## src/rtl/fetch_pc_unit_pkg.sv

```systemverilog
// Shared definitions for the fetch/PC unit: FSM encoding, branch codes, NOP and reset PC.
package fetch_pc_unit_pkg;

   typedef enum logic [1:0] {
      StIdle = 2'b00,
      StReq  = 2'b01,
      StHold = 2'b10,
      StHalt = 2'b11
   } fetch_state_e;

   localparam logic [2:0] BR_NONE = 3'b000;
   localparam logic [2:0] BR_BEQ  = 3'b001;
   localparam logic [2:0] BR_BNE  = 3'b010;
   localparam logic [2:0] BR_BLT  = 3'b011;
   localparam logic [2:0] BR_BGE  = 3'b100;
   localparam logic [2:0] BR_JALR = 3'b101;
   localparam logic [2:0] BR_JAL  = 3'b110;

   localparam logic [31:0] NOP_INSTR        = 32'h0000_0013;
   localparam logic [31:0] DEFAULT_RESET_PC = 32'h0000_0000;

   // Only word alignment of bit 1 is enforced; JALR targets have bit 0 cleared already.
   function automatic logic target_misaligned(input logic [31:0] target);
      return target[1];
   endfunction

endpackage

```

## src/rtl/fetch_pc_unit_if.sv

```systemverilog
// Instruction-memory read port: fetch unit drives request/address, memory returns ack/data.
interface fetch_pc_unit_if;
   logic        req;
   logic [31:0] addr;
   logic        ack;
   logic [31:0] rdata;

   modport master (output req, output addr, input ack, input rdata);
   modport slave  (input req, input addr, output ack, output rdata);
endinterface

```

## src/rtl/next_pc_calc.sv

```systemverilog
// Combinational next-PC selection from the control unit's branch code and ALU flags.
module next_pc_calc
   import fetch_pc_unit_pkg::*;
(
   input  logic [31:0] pc_i,
   input  logic [2:0]  branch_i,
   input  logic        jump_i,
   input  logic        alu_zero_i,
   input  logic        alu_lt_i,
   input  logic [31:0] imm_i,
   input  logic [31:0] alu_result_i,
   output logic [31:0] next_pc_o,
   output logic        misaligned_o
);

   logic [31:0] seq_pc;
   logic [31:0] rel_pc;

   always_comb begin
      seq_pc    = pc_i + 32'd4;
      rel_pc    = pc_i + imm_i;
      next_pc_o = seq_pc;
      if (jump_i || (branch_i == BR_JALR)) begin
         next_pc_o = {alu_result_i[31:1], 1'b0};
      end else begin
         case (branch_i)
            BR_BEQ:  next_pc_o = alu_zero_i ? rel_pc : seq_pc;
            BR_BNE:  next_pc_o = alu_zero_i ? seq_pc : rel_pc;
            BR_BLT:  next_pc_o = alu_lt_i ? rel_pc : seq_pc;
            BR_BGE:  next_pc_o = alu_lt_i ? seq_pc : rel_pc;
            BR_JAL:  next_pc_o = rel_pc;
            default: next_pc_o = seq_pc;
         endcase
      end
      misaligned_o = target_misaligned(next_pc_o);
   end

endmodule

```

## src/rtl/fetch_pc_unit.sv

```systemverilog
// Fetch FSM and PC register: requests one instruction, holds it until retired, then steers the PC.
module fetch_pc_unit
   import fetch_pc_unit_pkg::*;
#(
   parameter logic [31:0] RESET_PC = DEFAULT_RESET_PC
) (
   input  logic             clk,
   input  logic             rst_n,
   fetch_pc_unit_if.master  imem,
   output logic             instr_valid,
   output logic [31:0]      instr,
   output logic [6:0]       op_code,
   output logic [2:0]       func3,
   output logic [6:0]       func7,
   output logic [31:0]      pc,
   output logic [31:0]      pc_plus4,
   input  logic             retire,
   input  logic [2:0]       branch,
   input  logic             jump,
   input  logic             alu_zero,
   input  logic             alu_lt,
   input  logic [31:0]      imm,
   input  logic [31:0]      alu_result,
   output logic             misalign_err
);

   fetch_state_e state_d, state_q;
   logic [31:0]  pc_d, pc_q;
   logic [31:0]  instr_d, instr_q;
   logic         instr_valid_d, instr_valid_q;
   logic         req_d, req_q;
   logic         misalign_d, misalign_q;
   logic [31:0]  next_pc;
   logic         next_misaligned;

   next_pc_calc u_next_pc_calc (
      .pc_i         (pc_q),
      .branch_i     (branch),
      .jump_i       (jump),
      .alu_zero_i   (alu_zero),
      .alu_lt_i     (alu_lt),
      .imm_i        (imm),
      .alu_result_i (alu_result),
      .next_pc_o    (next_pc),
      .misaligned_o (next_misaligned)
   );

   always_comb begin
      state_d       = state_q;
      pc_d          = pc_q;
      instr_d       = instr_q;
      instr_valid_d = instr_valid_q;
      req_d         = req_q;
      misalign_d    = misalign_q;
      case (state_q)
         StIdle: begin
            state_d = StReq;
            req_d   = 1'b1;
         end
         StReq: begin
            if (imem.ack) begin
               instr_d       = imem.rdata;
               instr_valid_d = 1'b1;
               req_d         = 1'b0;
               state_d       = StHold;
            end
         end
         StHold: begin
            if (retire) begin
               instr_valid_d = 1'b0;
               // A bad target freezes the PC at the offending instruction for debug.
               if (next_misaligned) begin
                  misalign_d = 1'b1;
                  state_d    = StHalt;
               end else begin
                  pc_d    = next_pc;
                  req_d   = 1'b1;
                  state_d = StReq;
               end
            end
         end
         StHalt: begin
            req_d         = 1'b0;
            instr_valid_d = 1'b0;
         end
         default: begin
            state_d = StIdle;
            req_d   = 1'b0;
         end
      endcase
   end

   always_ff @(posedge clk or negedge rst_n) begin
      if (!rst_n) begin
         state_q       <= StIdle;
         pc_q          <= RESET_PC;
         instr_q       <= NOP_INSTR;
         instr_valid_q <= 1'b0;
         req_q         <= 1'b0;
         misalign_q    <= 1'b0;
      end else begin
         state_q       <= state_d;
         pc_q          <= pc_d;
         instr_q       <= instr_d;
         instr_valid_q <= instr_valid_d;
         req_q         <= req_d;
         misalign_q    <= misalign_d;
      end
   end

   assign imem.req     = req_q;
   assign imem.addr    = pc_q;
   assign instr_valid  = instr_valid_q;
   assign instr        = instr_q;
   assign op_code      = instr_q[6:0];
   assign func3        = instr_q[14:12];
   assign func7        = instr_q[31:25];
   assign pc           = pc_q;
   assign pc_plus4     = pc_q + 32'd4;
   assign misalign_err = misalign_q;

endmodule

```

## src/flat_wrapper.sv

```systemverilog
// flat-port wrapper written by rule: the top's interface ports become plain ports
module fetch_pc_unit_flat import fetch_pc_unit_pkg::*;
#(
   parameter logic [31:0] RESET_PC = DEFAULT_RESET_PC
)
  (clk, rst_n, instr_valid, instr, op_code, func3, func7, pc, pc_plus4, retire, branch, jump, alu_zero, alu_lt, imm, alu_result, misalign_err, imem_req, imem_addr, imem_ack, imem_rdata);
  fetch_pc_unit_if imem_i ();
  input  logic clk;
  input  logic rst_n;
  output logic instr_valid;
  output logic [31:0] instr;
  output logic [6:0] op_code;
  output logic [2:0] func3;
  output logic [6:0] func7;
  output logic [31:0] pc;
  output logic [31:0] pc_plus4;
  input  logic retire;
  input  logic [2:0] branch;
  input  logic jump;
  input  logic alu_zero;
  input  logic alu_lt;
  input  logic [31:0] imm;
  input  logic [31:0] alu_result;
  output logic misalign_err;
  output wire logic [$bits(imem_i.req)-1:0] imem_req;
  output wire logic [$bits(imem_i.addr)-1:0] imem_addr;
  input wire logic [$bits(imem_i.ack)-1:0] imem_ack;
  input wire logic [$bits(imem_i.rdata)-1:0] imem_rdata;
  assign imem_req = imem_i.req;
  assign imem_addr = imem_i.addr;
  assign imem_i.ack = imem_ack;
  assign imem_i.rdata = imem_rdata;
  fetch_pc_unit #(.RESET_PC(RESET_PC)) u_core (.clk(clk), .rst_n(rst_n), .imem(imem_i), .instr_valid(instr_valid), .instr(instr), .op_code(op_code), .func3(func3), .func7(func7), .pc(pc), .pc_plus4(pc_plus4), .retire(retire), .branch(branch), .jump(jump), .alu_zero(alu_zero), .alu_lt(alu_lt), .imm(imm), .alu_result(alu_result), .misalign_err(misalign_err));
endmodule
```

## config.mk

```make
export PLATFORM = ihp-sg13g2
export DESIGN_NAME = fetch_pc_unit_flat
export DESIGN_NICKNAME = d
export VERILOG_FILES = /design/src/rtl/fetch_pc_unit_pkg.sv /design/src/rtl/fetch_pc_unit_if.sv /design/src/rtl/next_pc_calc.sv /design/src/rtl/fetch_pc_unit.sv /design/src/flat_wrapper.sv
export SDC_FILE = /design/constraint.sdc
export NUM_CORES = 1
export LEC_CHECK = 0
export ABC_AREA = 1
export ABC_CLOCK_PERIOD_IN_PS = 4000
export BUFFER_PORTS_ARGS = -buffer_cell sg13g2_buf_2
export CORE_MARGIN = 20
export CORE_UTILIZATION = 50
export CTS_CLUSTER_SIZE = 5
export DETAILED_ROUTE_END_ITERATION = 7
export PLACE_DENSITY = 0.83
export SLEW_MARGIN = 20
export SYNTH_ARGS = -nofsm -noshare
export SYNTH_HDL_FRONTEND = slang
export SYNTH_SLANG_ARGS = --single-unit
```

## constraint.sdc

```tcl
create_clock -name clk -period 4 [get_ports clk]
set_clock_uncertainty 0.2 [all_clocks]
set_input_delay 0.6 -clock clk [delete_from_list [all_inputs] [get_ports clk]]
set_output_delay 0.6 -clock clk [all_outputs]
set_load 0.02 [all_outputs]
```

**After elaboration in Yosys (flattened, before gate mapping)**

Index checks and enable logic that the tools add are counted.

- Flip-flop bits (word level): 68
- Latch bits: 0
- Memory bits (writable): 0
- ROM bits: 0
- Input port bits: 106
- Output and inout port bits: 148
- Logic and storage cells: 48
- Memories kept: 0

- Add/subtract/negate cells: 2
- Multipliers: 0
- Divide/modulo/power cells: 0
- Magnitude comparators: 0
- Equality and inequality tests: 12
- Shifts and indexed selects: 0
- Multiplexer cells: 17
- Bitwise logic cells: 1
- Reduce and logical (&&, ||, !) cells: 10

Operator list:

| operator | count |
|---|---|
| $mux 32 | 5 |
| $pmux 32 s5 | 1 |
| $add 32x3->32 const B | 1 |
| $add 32x32->32 | 1 |
| $reduce_and 3->1 | 5 |
| $eq 3x3->1 const B | 3 |
| $eq 3x2->1 const B | 2 |
| $mux 2 | 3 |
| $ne 2x2->1 const B | 3 |
| $pmux 2 s3 | 1 |
| $reduce_bool 3->1 | 2 |
| $mux 1 | 5 |
| $eq 2x2->1 const B | 2 |
| $pmux 1 s4 | 1 |
| $eq 3x1->1 const B | 1 |
| $pmux 1 s3 | 1 |
| $eq 2x1->1 const B | 1 |
| $logic_not 2->1 | 1 |
| $reduce_and 2->1 | 1 |
| $logic_or 1x1->1 | 1 |
| $not 1->1 | 1 |

**Depth between registers and ports, before layout**

- Depth in word-level cells: 7
- Gate-level depth with buffers: 35
- Depth with buffers taken out: 35

**Modules after synthesis**

From an unflattened synthesis, not the netlist that was laid out.

- Cells, all modules: 857
- Area, all modules: 10479.0 sq um

By module, submodules not included:

| module | instances | cells each | area an instance (sq um) | seq. area each (sq um) |
|---|---|---|---|---|
| fetch_pc_unit | 1 | 327 | 5969.4 | 3380.2 |
| next_pc_calc | 1 | 530 | 4509.6 | 0.0 |

**Worst setup path before layout**

OpenSTA, ideal clock, no wires.

- Path type: flip-flop to output port
- From: register u_core.pc_q[2], in the netlist u_core.imem.addr[2]
- To: output port pc_plus4[31]
- Arrival time: 2594 ps
- Required time: 3200 ps
- Slack: 606 ps
- Cell stages (with the launch flop): 30
- Path buffers: 0
- Cell sequence: dfrbpq_1 -> nand2_2 -> nor3_2 -> nand2_2 -> nor3_2 -> nand2_2 -> nor2_2 -> nand2_2 -> nor2_2 -> inv_2 -> nor2_2 -> inv_2 -> nor2_2 -> inv_2 -> nor3_2 -> nand3_1 -> nor2_2 -> nand2_2 -> nor2_2 -> nand2_2 -> nor2_2 -> inv_2 -> nor2_2 -> inv_2 -> nor3_2 -> nand3_1 -> nor2_2 -> nand2_2 -> xor2_1 -> inv_1

- Cells in the longest elaborated chain, start to end: 1

Ends and longest elaborated chain:

| what | line | RTL |
|---|---|---|
| from (decl) | fetch_pc_unit.sv:28 | `logic [31:0] pc_d, pc_q;` |
| from (signal assigned) | fetch_pc_unit.sv:103 | `pc_q <= pc_d;` |
| $add 32x3->32 | fetch_pc_unit.sv:119 | `assign pc_plus4 = pc_q + 32'd4;` |
| to (decl) | flat_wrapper.sv:16 | `output logic [31:0] pc_plus4;` |

Every way passes these cells.

**Worst setup path in the final report**

- From: register u_core.pc_q[4], in the netlist u_core.imem.addr[4]
- To: output port pc_plus4[14]

Same word-level chain as after synthesis.

==> flow_metrics.env <==
export IMPL_worstPathMaxFanout=5
export IMPL_rsz0062_at_grt="yes"
export IMPL_tightest_slew_ps=385
export IMPL_synth_ff_type="dfrbpq_1"
export IMPL_finalMaxSlewViolations=0
export IMPL_die_y_microns=176
export IMPL_rows=35
export IMPL_cpMostUsedCell="buf_1"
export IMPL_antenna_cells=0
export IMPL_ios=254
export IMPL_synth_top_cell_area_share_pct=35.9
export IMPL_cp_data_arrival_time_ps=3100
export IMPL_clock_latency_ps=330
export IMPL_yosys_top_cells_area="dfrbpq_1 36%, nand2_1 8.4%, inv_1 5.9%, mux2_1 5.9%, buf_1 5.5%"
export IMPL_track_usage_pct=10.4
export IMPL_holdWs_ps=82.4
export IMPL_wl_metal3_microns=10500
export IMPL_io_buffers=249
export IMPL_cts_sinks=68
export IMPL_clock_root_buffer="buf_4"
export IMPL_yosys_register_bits=68
export IMPL_drtIter0Drc=308
export IMPL_worstSetupStartpointType="flip-flop"
export IMPL_cts_buffers_inserted=17
export IMPL_min_period_over_period_pct=97.5
export IMPL_via_per_inst=5.31
export IMPL_cts_buffer_depth=2
export IMPL_status="finished, violations left"
export IMPL_yosys_warnings=1
export IMPL_pwr_share_clk_pct=12.2
export IMPL_cts_tree="built"
export IMPL_crit_path_max_incr_delay_ps=210
export IMPL_hpwl_microns=20600
export IMPL_vias=5506
export IMPL_setup_violations=0
export IMPL_hold_class="reg2reg"
export IMPL_drc=0
export IMPL_start_util_pct=51.6
export IMPL_top_layer="Metal4"
export IMPL_final_hold_violation_count=0
export IMPL_fin_ws_ps=101
export IMPL_synth_yosys_seq_area_share_pct=35.9
export IMPL_die_x_microns=176
export IMPL_dieArea_sq_mm=0.0311
export IMPL_swShare_pct=40.0
export IMPL_route_metal4_wl_microns=496
export IMPL_antenna_found_initial=0
export IMPL_drt_metal2_wl_microns=14500
export IMPL_placed_cell_area_sq_mm=0.0113
export IMPL_p_sw_mw=1.72
export IMPL_clk_pin_slew_ps=40
export IMPL_core_area_sq_mm=0.0180
export IMPL_power_leakage_nw=437
export IMPL_place_ws_ps=160
export IMPL_syn_area_per_cell_sq_um=12.5
export IMPL_combPwrFrac_pct=50.8
export IMPL_relSlewSlack_pct=84.6
export IMPL_cp_end_kind="output port"
export IMPL_finish_net_count=1133
export IMPL_area_growth_pct=31.1
export IMPL_drive_above_1_share_pct=30.4
export IMPL_final_min_clock_period_ps=3900
export IMPL_routed_wl_microns=25500
export IMPL_overflow=0
export IMPL_power_density_mw_per_mm2=353
export IMPL_crit_required_ps=3200
export IMPL_fill_cells=955
export IMPL_grt_pass1_vias=5297
export IMPL_fin_area_sq_mm=0.0122
export IMPL_htreeDepth=4
export IMPL_syn_inst=740
export IMPL_n_tap_cell=0
export IMPL_p_seq_share_pct=37.0
export IMPL_path_class="reg2out"
export IMPL_routedWlPerCell_microns=24.6
export IMPL_p_total_mw=4.29
export IMPL_netlist_area_sq_mm=0.00928
export IMPL_violations="max-fanout violations"
export IMPL_irDropWorstVdd_mv=4.82
export IMPL_synth_largest_area_cell="dfrbpq_1"
export IMPL_drv_cap=0
export IMPL_yosysUniqueCellTypes=28
export IMPL_grt_pass1_wl_microns=36500
export IMPL_routabilityCongestion=0.581
export IMPL_drv_fanout=1
export IMPL_fmax_mhz=256
export IMPL_drtAntennaViolNets=0
export IMPL_finalSetupTns_ps=0
export IMPL_cpMaxStageDelayCell="dfrbpq_2"
export IMPL_internal_power_mw=2.58
export IMPL_dr_pass1_iters=4
export IMPL_grt_max_degree=17
[layout by cell type (no fill, tap or decap)]
cell type	instances
nand3b_1	3
dfrbpq_1	64
xnor2_1	27
buf_8	17
nor2b_1	8
a22oi_1	5
nor2b_2	2
nand4_1	9
nand2_2	18
nand3_1	43
tielo	3
o21ai_1	56
buf_4	1
nand2b_1	56
xor2_1	6
nor3_2	4
dfrbpq_2	4
inv_4	1
inv_2	7
a221oi_1	6
nor2_2	9
mux2_1	30
a21o_1	4
inv_1	112
nand2_1	108
buf_2	249
buf_1	87
and2_1	2
a21oi_1	47
a21oi_2	3
nor3_1	3
nor2_1	43
[cells in the mapped netlist, drive strengths merged (6+ instances only)]
cell / instances
nand2: 126
buf: 71
dfrbpq: 68
nor2b: 10
nand4: 9
o21ai: 56
xor2: 6
nor3: 7
nand2b: 56
a21oi: 50
xnor2: 27
nor2: 52
a221oi: 6
nand3: 43
mux2: 30
inv: 108
[registers in the layout, summed over array words and instances (netlist names)]
name	cells
u_core.instr	32
u_core.imem.addr	31
u_core.state_q	2
u_core.imem.req	1
u_core.instr_valid	1
u_core.misalign_err	1
[through the flow]
stage                     utilization [%]  std cells
after floorplan                         -        742
after global placement               62.9        956
after detailed placement             62.9        956
after CTS                            65.6        990
after global routing                 67.7       1037
final                                67.7       1037
[worst max-delay path, delay by kind of cell, from the launching register on]
| family | cells | cell delay [ps] |
|---|---|---|
| XOR/XNOR | 1 | 100 |
| buffers and inverters | 25 | 1730 |
| flip-flops | 1 | 210 |
| AND/OR/NAND/NOR | 8 | 730 |
[cell type report]
class                           instances  area, sq um  area share (%)
Sequential cell                        68         3340            27.4
Multi-Input combinational cell        492         4830            39.7
Clock inverter                         12         65.3           0.537
Clock buffer                           17          392            3.22
Timing Repair Buffer                  337         2910            24.0
Tie cell                                3         21.8           0.179
Inverter                              108          606            4.98
[path summary, 6_finish.rpt]
| kind | to | depth (start not counted) | slack (ps) | start |
|---|---|---|---|---|
| min in group asynchronous | u_core.instr[11] | 1 | 320 | rst_n |
| worst max register to register | u_core.imem.addr[30] | 35 | 730 | u_core.imem.addr[2] |
| worst min-delay path | u_core.misalign_err | 1 | 80 | u_core.misalign_err |
| worst max-delay path | pc_plus4[14] | 34 | 100 | u_core.imem.addr[4] |
| worst min register to register | u_core.misalign_err | 1 | 80 | u_core.misalign_err |
| max in group asynchronous | u_core.imem.addr[24] | 5 | 2280 | rst_n |
[per-layer routing]
layer / vias to the layer above / GRT usage, %
Metal3: 97 / 15.7
Metal2: 2460 / 27.3
Metal5: - / 0
Metal4: 0 / 0
Metal1: 2949 / -
[power groups by stage]
stage	Sequential (mW)	Combinational, mW	Clock [mW]
floorplan	1.71	1.26	0
global placement	1.59	2.09	0
detailed placement	1.60	2.13	0
CTS	1.60	2.14	0.532
global route	1.62	2.36	0.564
finish	1.59	2.18	0.524
[what timing repair did]
action / 4_1_cts / 5_1_grt
pin swaps: 5 / 13
resized for setup: 3 / 6
setup endpoints to repair: 3 / 5
hold buffers: 0 / 0
setup buffers: 5 / 47
[cell families after synthesis]
family | share of synthesized area [%]
AND/OR/NAND/NOR | 28.3
buffers and inverters | 12.0
multiplexers | 5.87
flip-flops | 35.9
other | 0.0782
AO/OA/AOI/OAI | 12.6
XOR/XNOR | 5.16
(Power assumes the default switching activity.)
